--- src/rtl/mux4_pkg.sv ---
// mux4_pkg: select codes and select type shared by the mux4 blocks
package mux4_pkg;
    localparam logic [1:0] SEL_D0 = 2'b00;
    localparam logic [1:0] SEL_D1 = 2'b01;
    localparam logic [1:0] SEL_D2 = 2'b10;
    localparam logic [1:0] SEL_D3 = 2'b11;
    typedef logic [1:0] sel_t;
endpackage

--- src/rtl/mux4_comb.sv ---
// mux4_comb: purely combinational 4:1 selector; unknown select propagates X
module mux4_comb
    import mux4_pkg::*;
#(
    parameter int WIDTH = 1
) (
    input  logic [WIDTH-1:0] d0,
    input  logic [WIDTH-1:0] d1,
    input  logic [WIDTH-1:0] d2,
    input  logic [WIDTH-1:0] d3,
    input  sel_t             sel,
    output logic [WIDTH-1:0] y
);
    // case rather than nested ternaries so an X/Z select yields X instead of a merge
    always_comb begin
        case (sel)
            SEL_D0:  y = d0;
            SEL_D1:  y = d1;
            SEL_D2:  y = d2;
            SEL_D3:  y = d3;
            default: y = {WIDTH{1'bx}};
        endcase
    end
endmodule

--- src/rtl/mux4_behav.sv ---
// mux4_behav: 4:1 selector with one-hot select decode and an enabled, async-reset output register
module mux4_behav
    import mux4_pkg::*;
#(
    parameter int WIDTH = 1
) (
    input  logic             clk,
    input  logic             rst,
    input  logic [WIDTH-1:0] d0,
    input  logic [WIDTH-1:0] d1,
    input  logic [WIDTH-1:0] d2,
    input  logic [WIDTH-1:0] d3,
    input  sel_t             sel,
    input  logic             en,
    output logic [WIDTH-1:0] y,
    output logic [WIDTH-1:0] y_q,
    output logic             y_vld,
    output logic [3:0]       sel_oh
);
    logic [WIDTH-1:0] y_d;
    logic             vld_d;
    logic             vld_q;
    mux4_comb #(.WIDTH(WIDTH)) u_comb (
        .d0  (d0),
        .d1  (d1),
        .d2  (d2),
        .d3  (d3),
        .sel (sel),
        .y   (y)
    );
    assign sel_oh = 4'b0001 << sel;
    assign y_vld  = vld_q;
    always_comb begin
        y_d   = en ? y : y_q;
        vld_d = en | vld_q;
    end
    always_ff @(posedge clk or posedge rst) begin
        if (rst) begin
            y_q   <= '0;
            vld_q <= 1'b0;
        end else begin
            y_q   <= y_d;
            vld_q <= vld_d;
        end
    end
endmodule

--- config.mk ---
export PLATFORM = asap7
export DESIGN_NAME = mux4_behav
export DESIGN_NICKNAME = d
export VERILOG_FILES = /design/src/rtl/mux4_pkg.sv /design/src/rtl/mux4_comb.sv /design/src/rtl/mux4_behav.sv
export SDC_FILE = /design/constraint.sdc
export NUM_CORES = 1
export LEC_CHECK = 0
export BUFFER_PORTS_ARGS = -buffer_cell BUFx4_ASAP7_75t_R
export CORE_AREA = 1 1 5.1 5.3
export CORNER = WC
export CTS_CLUSTER_SIZE = 24
export DETAILED_ROUTE_END_ITERATION = 8
export DIE_AREA = 0 0 6.1 6.3
export PLACE_DENSITY = 0.37
export SLEW_MARGIN = 30
export SYNTH_ARGS = -nofsm -noshare
export SYNTH_HDL_FRONTEND = slang
export SYNTH_SLANG_ARGS = --single-unit
--- constraint.sdc ---
# times in ps, capacitances in fF
create_clock -name clk -period 460 [get_ports clk]
set_clock_uncertainty 5 [all_clocks]
set_input_delay 92 -clock clk [delete_from_list [all_inputs] [get_ports clk]]
set_output_delay 92 -clock clk [all_outputs]
set_load 1 [all_outputs]
# Word level (Yosys, flattened, before mapping)
# Cells that the tools add are included.
[word_totals] reg_bits=2 input_bits=9 output_inout_bits=7
[op_classes] n_eq_ne=3 n_shift=1 n_mux=1 bitwise=1 reduce_logical=1
[ops] cell="equality test 2 bit (second input constant)" n=2
[ops] cell="case mux 1 bit (4 select lines)" n=1
[ops] cell="<< shifter 1 x 2 -> 4 bit (first input constant)" n=1
[ops] cell="equality test 2 x 1 -> 1 bit (second input constant)" n=1
[ops] cell="zero test 2 bit" n=1
[ops] cell="OR 1 bit" n=1

# Longest topological paths before layout
# Gate-level depths: netlist of run 1.
[depth] word_depth=2 ltp_mapped=4

# Modules after synthesis
# From an unflattened synthesis of run 1, not the netlist that was laid out.
[hier_totals] hier_cells=23 area_unflattened_um2=2.406
[modules_own_cells] module="mux4_behav" instances=1 cells_each=15 area_each_um2=1.720 seq_area_each_um2=0.758
[modules_own_cells] module="mux4_comb" instances=1 cells_each=8 area_each_um2=0.685 seq_area_each_um2=0.000

# Least setup slack after synthesis of run 1
# No wires, ideal clock.
[synth_path] kind="input port to output port" startpoint="input sel[1]" endpoint="output y" t_arrival_ps=206.2 required_ps=363.0 path_slack_ps=156.8 path_stages=4 n_path_buf=1 cell_sequence="BUFx6f > NAND2x1 > OA211x2 > AOI21x1"
[synth_between] elab_chain_len=2 word_cells_on_any_way=5
[synth_lines] item="start, declared" line_no="mux4_behav.sv:13" rtl="input sel_t sel,"
[synth_lines] item="equality test 2 bit (tied with other cells)" line_no="mux4_comb.sv:16" rtl="case (sel)"
[synth_lines] item="case mux 1 bit (4 select lines) (*)" line_no="mux4_comb.sv:16"
[synth_lines] item="end, declared" line_no="mux4_behav.sv:15" rtl="output logic [WIDTH-1:0] y,"
# Every way passes the cells marked *; elsewhere a longest branch is shown, timed or not.

# Worst setup path in the final report of run 1
# Ends and elaborated chain as after synthesis.

==> flow_metrics.tcl, run 1 <==
set metrics [dict create \
    cpPeakStageDelay_ps 45 \
    seq_area_frac_synth 0.294 \
    multi_input_area_um2 1.33 \
    p_leak_uw 0.0536 \
    wl_m4_um 5 \
    pre_cts_ws_ps 101 \
    hold_path_class "input port to async pin" \
    synth.most_common_cell "INVx1" \
    synth_cell_types 11 \
    power.internal_uw 12.5 \
    status "finished, final reports clean" \
    gr-usage-all-layers 0.0233 \
    maxSlewHeadroom 0.843 \
    vias 248 \
    cts_setup_buffers 0 \
    power.total_uw 16.9 \
    grt_pass1_vias 285 \
    crit_arrival_ps 261 \
    worst_slew_pin_slew_ps 50.4 \
    crit_end "y" \
    crit_cells 5 \
    regArea_um2 0.758 \
    worstSetupStartpoint "sel[1]" \
    clock_power_share 0.417 \
    dieHeight_um 6.30 \
    p_sw_uw 4.28 \
    wl_per_cell_um 0.819 \
    synth_top_cell_by_area "DFFASRHQNx1" \
    final_nets 53 \
    numCtsBuffers 3 \
    synthCells 24 \
    synthToLayoutAreaGrowth_pct 97.7 \
    r2r_end "y_q$_DFFE_PP0P_" \
    swShare 0.254 \
    grt_overflow 0 \
    cts-resized-gates 0 \
    timing.rr.start "y_q$_DFFE_PP0P_" \
    place_congestion 0.464 \
    grt_max_degree 9 \
    yosysWarnings 1 \
    p_seq_frac 0.238 \
    p_per_area_nw_per_um2 3310 \
    synthFlopType "DFFASRHQNx1" \
    ys_ff_latch 2 \
    viasPerCell 3.44 \
    rsz0062_at_grt "false" \
    share_comb_of_total_power 0.346 \
    hold_ws_ps 57.2 \
    drv_slew 0 \
    io_pins 16 \
    hold_violations 0 \
    wl_um 59 \
    path_delay_family "buffers and inverters" \
    place_inst 69 \
    finalCriticalPeriod_ps 358 \
    synthArstFlopShare 1.00 \
    post-route-drc-count 0 \
    core_um2 16.4 \
    cts.clk_slew.worst_paths_ps 10 \
    cts.sinks 2 \
    drtIter0Drc 0 \
    layout-drive-gt1-share 0.571 \
    synth.avg_cell_area_um2 0.108 \
    insertion_delay_ps 47 \
    grt_pass1_wl_um 106 \
    slowest_stage "OA211x2" \
    fin_ws_ps 102 \
    netlist_area_um2 2.58 \
    die_w_um 6.10 \
    fin_crit_sh 0.779 \
    drv_cap 0 \
    crit_top_cell "BUFx4" \
    start_util 0.157 \
    ant_nets 0 \
    root_buffer "BUFx2" \
    startpoint_type "input port" \
    diodes 0 \
    reg2reg_depth 2 \
    dr_wl_m3_um 24 \
    path_buf_inv 2 \
    hpwl_um 56.6 \
    crit_path_cell_trace "BUFx4 -> NAND2x1 -> OA211x2 -> AOI21x1 -> BUFx4" \
    synth_common_cells "7 x INVx1, 4 x AND2x2, 3 x NAND2x1" \
    crit_required_ps 363 \
    fin_setup_tns_ps 0 \
    yosysTopAreaCellShare 0.294 \
    row_count 15 \
    die_area_um2 38.4 \
    crit_type "input port to output pin" \
    r2r_slack_ps 267 \
    m2_length_um 18 \
    setup_viol 0 \
    nFillCells 100 \
    cts_buffer_depth 2 \
    instances_no_fill 72 \
    ir_drop_mv 0.676 \
    htreeDepth 1 \
    port_buffers 15 \
    timing.fmax_mhz 2790 \
    holdBufCountCts 0 \
    end_kind "output pin" \
    yosys-top-cells-area "DFFASRHQNx1 29%, AND2x2 14%, INVx1 12%, NAND2x1 10%, AOI221x1 7.9%" \
    critPathMaxFanout 8 \
    cts_tree "built" \
    drtPass1Iterations 1 \
]
worst reg2reg max path, delay by kind of cell (launching register included):
family	cells	stage delay (ps)
DFF	1	92
and+or+nand+nor	1	41
AOI/OAI and AO/OA	1	21
final cells by class:
| cell class | count | share of cell area |
|---|---|---|
| flip-flops and latches | 2 | 0.149 |
| well taps | 30 | 0.171 |
| tie cells | 2 | 0.0171 |
| clock buffers | 3 | 0.0429 |
| inverters | 7 | 0.0600 |
| repair buffers | 15 | 0.300 |
| multi-input cells | 13 | 0.260 |
power groups by stage:
stage / logic, uW / clock network, uW / registers, uW
final: 5.83 / 7.03 / 4.01
after global routing: 6.19 / 7.33 / 4.03
after CTS: 5.92 / 7.17 / 4.02
after detailed placement: 5.91 / 0 / 4.05
after global placement: 5.87 / 0 / 4.03
after floorplan: 2.82 / 0 / 4.01
cell families (layout without fill, tap and decap cells):
family	count (synthesis)	in the layout	share of synthesized area
AND/OR/NAND/NOR	9	9	0.305
buffers and inverters	8	25	0.175
AO/OA/AOI/OAI	4	4	0.209
flip-flops	2	2	0.294
other	1	2	0.0169
worst min-delay path by stage:
stage / end / slack, ps / cells past startpoint
2_1_floorplan: y_q$_DFFE_PP0P_ / 68 / 1
3_3_place_gp: y_vld$_DFF_PP0_ / 72 / 1
3_5_place_dp: y_vld$_DFF_PP0_ / 73 / 1
4_1_cts: y_vld$_DFF_PP0_ / 57 / 2
5_1_grt: y_vld$_DFF_PP0_ / 57 / 2
6_report: y_vld$_DFF_PP0_ / 57 / 2
per-stage QoR:
stage / util / cell area [um^2]
final: 0.311 / 5.10
after global routing: 0.311 / 5.10
after CTS: 0.311 / 5.10
after global placement: 0.298 / 4.88
after detailed placement: 0.298 / 4.88
after floorplan: - / 2.62
sequential cells by signal (all words and copies together) (netlist names):
register and cells:
y_q 1, y_vld 1
cell usage in the layout (no fill, tap or decap):
cell type / synthesis / routed
AND2x2: 4 / 4
AOI21x1: 1 / 1
AOI221x1: 1 / 1
BUFx2: 0 / 3
BUFx4: 0 / 15
DFFASRHQNx1: 2 / 2
INVx1: 7 / 7
NAND2x1: 3 / 3
NOR2x1: 2 / 2
OA211x2: 1 / 1
OA21x2: 1 / 1
TIEHIx1: 1 / 2
per-layer routing:
layer	part of all wire	GRT usage	vias up
M6	0	0	0
M3	0.41	0.0350	18
M2	0.31	0.0347	115
M4	0.085	0.0115	11
M5	0.19	0.0370	0
M7	0	0	-
M1	-	-	104
Note: power is estimated with default switching activity, not from simulation.
==> run 2, diff against run 1 <==
- ABC_AREA: not set -> 1
- PLACE_DENSITY: 0.37 -> 0.4
- clock period: 460 -> 330 ps (I/O delays scaled with it)
==> run 2 against run 1 <==
Worst hold slack lost 25 ps; first-iteration DRC count grew 1; via count shrank 4.8%; register-to-register slack lost 120 ps; utilization grew 2.7 points; synthesized cell count grew 4.2%; combinational power grew 57%; worst setup slack lost 91 ps; final area grew 8.6%; highest routed layer unchanged.
==> flow_metrics.tcl, run 2 <==
set metrics [dict create \
    synth.most_common_cell "INVx1" \
    final_nets 54 \
    cts_setup_buffers 0 \
    crit_top_cell "BUFx4" \
    seq_area_frac_synth 0.245 \
    use_m4 0.0161 \
    root_buffer "BUFx2" \
    yosys-top-cells-area "DFFASRHQNx1 25%, NAND3x1 16%, BUFx6f 9.4%, NAND2x2 9.4%, NOR2x2 9.4%" \
    synth_top_cell_by_area "DFFASRHQNx1" \
    cts.sinks 2 \
    gr-usage-all-layers 0.0235 \
    io_pins 16 \
    numCtsBuffers 3 \
    maxSlewHeadroom 0.855 \
    nFillCells 99 \
    dieHeight_um 6.30 \
    slowest_stage "BUFx4" \
    cpPeakStageDelay_ps 39 \
    finalCriticalPeriod_ps 320 \
    fin_crit_sh 0.969 \
    rsz0062_at_grt "false" \
    worst_slew_pin_slew_ps 46.2 \
    core_um2 16.4 \
    busiest_layer "M5" \
    hold_path_class "input port to async pin" \
    htreeDepth 1 \
    crit_arrival_ps 249 \
    start_util 0.188 \
    hold_violations 0 \
    die_area_um2 38.4 \
    synthArstFlopShare 1.00 \
    final_common_cell "BUFx4" \
    port_buffers 15 \
    synthToLayoutAreaGrowth_pct 79.2 \
    fin_setup_tns_ps 0 \
    ant_nets 0 \
    pre_cts_ws_ps 8.95 \
    cts-resized-gates 0 \
    synthCells 25 \
    status "finished, final reports clean" \
    insertion_delay_ps 47 \
    hold_ws_ps 31.8 \
    drv_cap 0 \
    r2r_slack_ps 144 \
    end_kind "output pin" \
    grt_pass1_vias 279 \
    place_congestion 0.467 \
    row_count 15 \
    viasPerCell 3.23 \
    wl_um 58 \
    diodes 0 \
    grt.m2_usage 0.0348 \
    yosysTopAreaCellShare 0.245 \
    synthFlopType "DFFASRHQNx1" \
    setup_viol 0 \
    holdBufCountCts 0 \
    critPathMaxFanout 6 \
    grt_pass1_wl_um 99 \
    startpoint_type "input port" \
    grt_max_degree 7 \
    wl_per_cell_um 0.795 \
    ys_ff_latch 2 \
    layout-drive-gt1-share 0.628 \
    drtIter0Drc 1 \
    timing.fmax_mhz 3130 \
    cts_buffer_depth 2 \
    p_per_area_nw_per_um2 4400 \
    synth_cell_types 13 \
    p_leak_uw 0.0579 \
    final_util 0.338 \
    cts.clk_slew.worst_paths_ps 10 \
    die_w_um 6.10 \
    yosysWarnings 1 \
    synth_common_cells "4 x INVx1, 3 x NAND3x1, 3 x NOR2x1" \
    cts_tree "built" \
    synth.avg_cell_area_um2 0.124 \
    grt_overflow 0 \
    crit_required_ps 259 \
    ir_drop_mv 0.846 \
    post-route-drc-count 0 \
    netlist_area_um2 3.09 \
    final_cell_mix "15 x BUFx4, 4 x INVx1, 4 x BUFx2" \
    vias 236 \
    drv_slew 0 \
    hpwl_um 55.5 \
    fin_ws_ps 10.4 \
    reg2reg_depth 3 \
    use_m3 0.0334 \
    crit_path_cell_trace "BUFx4 -> INVx1 -> NAND3x1 -> NAND2x2 -> NOR2x2 -> INVx2 -> BUFx4" \
    crit_type "input port to output pin" \
    drtPass1Iterations 2 \
]
## run 2: cell types whose count changed after synthesis, moves of 2 or more
cell	delta
NAND3x1	+3
AND2x2	-3
NAND2x1	-2
INVx2	+2
NOR2x2	+2
NAND2x2	+2
INVx1	-3
## run 2: layout make-up
type                       instances  area [um^2]  area share
tap                               30        0.875       0.158
clock buffer                       3        0.219      0.0395
inverter                           6        0.292      0.0526
multi-input combinational         14         1.71       0.308
tie                                2       0.0875      0.0158
sequential                         2        0.758       0.137
timing repair buffer              16         1.60       0.289
## run 2: cell families (layout without fill, tap and decap cells)
| kind of cell | count (synthesis) | in the layout | synth area share |
|---|---|---|---|
| DFF | 2 | 2 | 0.245 |
| and+or+nand+nor | 13 | 13 | 0.514 |
| buffers and inverters | 8 | 25 | 0.189 |
| AOI/OAI and AO/OA | 1 | 1 | 0.0377 |
| other | 1 | 2 | 0.0142 |
## run 2: routing by layer
metal  share of wire  wire (um)
M4             0.086          5
M6                 0          0
M2              0.33         19
M7                 0          0
M3              0.41         24
M5              0.14          8
## run 2: critical path, delay by kind of cell
family	cells	cell delay, ps
buf+inv	4	111
simple gates	3	70
## run 2: path summary, 6_finish.rpt
path	from	end
worst max-delay path	sel[1]	y
worst min-delay path	rst	y_vld$_DFF_PP0_
worst max register to register	y_q$_DFFE_PP0P_	y_q$_DFFE_PP0P_
worst min register to register	y_q$_DFFE_PP0P_	y_q$_DFFE_PP0P_
max in group asynchronous	rst	y_q$_DFFE_PP0P_
min in group clk	en	y_q$_DFFE_PP0P_
## run 2: per-stage QoR
stage	cells	instance area (um^2)	power, uW
finish	73	5.54	24.4
global route	73	5.54	25.6
CTS	73	5.54	24.7
detailed placement	70	5.32	14.7
global placement	70	5.32	14.7
floorplan	26	3.13	10.6
## run 2: where the power goes
group	switching, uW	internal (uW)
clock	2.78	7.05
sequential	0.0899	5.29
combinational	4.09	5.01
total	6.97	17.4
==> run 3, diff against run 2 <==
- MAX_ROUTING_LAYER: not set -> M5
==> run 3 against run 2 <==
Routed wire length shrank 1.7%; largest power group unchanged; critical endpoint unchanged; register-to-register slack hardly changed; non-clock buffer count is the same; first-iteration DRC count rose by 100%; die area is the same; cell count is the same; flip-flop and latch count is the same; utilization is 0.089 points higher; critical path type unchanged; sequential share of layout area is essentially flat; worst hold slack lost 0.87 ps; global-route usage up 0.56 points; final area rose by 0.26%.
==> flow_metrics.tcl, run 3 (synthesized netlist as in run 2, its figures left out) <==
set metrics [dict create \
    setup_viol 0 \
    ant_nets 0 \
    layout-drive-gt1-share 0.651 \
    grt_pass1_wl_um 102 \
    status "finished, final reports clean" \
    hold_violations 0 \
    crit_arrival_ps 247 \
    cts_tree "built" \
    hpwl_um 55.2 \
    final_cell_mix "15 x BUFx4, 4 x BUFx2" \
    grt_max_degree 7 \
    core_um2 16.4 \
    dieHeight_um 6.30 \
    crit_type "input port to output pin" \
    place_congestion 0.510 \
    holdBufCountCts 0 \
    ir_drop_mv 1.01 \
    drtIter0Drc 2 \
    root_buffer "BUFx2" \
    io_pins 16 \
    fin_setup_tns_ps 0 \
    die_w_um 6.10 \
    timing.rr.start "y_q$_DFFE_PP0P_" \
    final_nets 54 \
    drv_cap 0 \
    diodes 0 \
    synthToLayoutAreaGrowth_pct 79.7 \
    post-route-drc-count 0 \
    r2r_slack_ps 145 \
    grt_pass1_vias 270 \
    reg2reg_depth 3 \
    port_buffers 15 \
    cpPeakStageDelay_ps 40 \
    wl_per_cell_um 0.781 \
    p_leak_uw 0.0582 \
    path_delay_family "buffers and inverters" \
    power.total_uw 24.4 \
    critPathMaxFanout 6 \
    crit_required_ps 259 \
    cts_buffer_depth 2 \
    r2r_end "y_q$_DFFE_PP0P_" \
    viasPerCell 3.25 \
    cts.sinks 2 \
    path_buf_inv 4 \
    row_count 15 \
    p_per_area_nw_per_um2 4400 \
    fin_crit_sh 0.962 \
    start_util 0.188 \
    worst_slew_pin_slew_ps 46.3 \
    startpoint_type "input port" \
    timing.fmax_mhz 3150 \
    hold_ws_ps 30.9 \
    cts-resized-gates 0 \
    vias 237 \
    insertion_delay_ps 47 \
    crit_path_cell_trace "BUFx4 -> INVx2 -> NAND3x1 -> NAND2x2 -> NOR2x2 -> INVx2 -> BUFx4" \
    die_area_um2 38.4 \
    final_common_cell "BUFx4" \
    drtPass1Iterations 2 \
    maxSlewHeadroom 0.855 \
    htreeDepth 1 \
    grt_overflow 0 \
    cts.clk_slew.worst_paths_ps 11 \
    nFillCells 95 \
    drv_slew 0 \
    slowest_stage "BUFx4" \
    finalCriticalPeriod_ps 318 \
    end_kind "output pin" \
    numCtsBuffers 3 \
    gr-usage-all-layers 0.0290 \
    cts_setup_buffers 0 \
    wl_um 57 \
    hold_path_class "input port to async pin" \
    rsz0062_at_grt "false" \
]
run 3: changes by cell type in the layout (fill, tap and decap cells not counted):
cell,previous run,this run
INVx1,4,3
INVx2,2,3
run 3: area by class of cell:
cell class	instances	area, um^2	area share
tie	2	0.0875	0.0157
sequential	2	0.758	0.136
multi-input combinational	14	1.71	0.307
tap	30	0.875	0.157
inverter	6	0.306	0.0551
clock buffer	3	0.219	0.0394
timing repair buffer	16	1.60	0.289
run 3: how the worst max path moves through the flow:
stage / start / to / cells after the start
6_report: sel[1] / y / 7
5_1_grt: sel[1] / y / 7
4_1_cts: sel[1] / y / 7
3_5_place_dp: sel[1] / y / 7
3_3_place_gp: sel[1] / y / 7
2_1_floorplan: sel[1] / y / 6
run 3: per-stage QoR:
stage / instances / area [um^2] / utilization / setup slack, ps
after detailed placement: 70 / 5.32 / 0.324 / 8.63
final: 73 / 5.55 / 0.339 / 12.5
after CTS: 73 / 5.54 / 0.338 / 8.53
after global routing: 73 / 5.55 / 0.339 / 3.17
after global placement: 70 / 5.32 / 0.324 / 8.88
after floorplan: 26 / 3.13 / - / 65.4
run 3: metal layers:
metal  up-vias  GRT usage  routed length [um]
M4           7    0.00917                   5
M1         104          -                   -
M7           -          -                   0
M2         106     0.0400                  20
M5           0     0.0283                   5
M3          20     0.0350                  26
M6           0          -                   0
run 3: where the power goes:
part	internal [uW]	switching, uW
Clock	7.05	2.80
Combinational	5.02	4.11
Sequential	5.29	0.0980
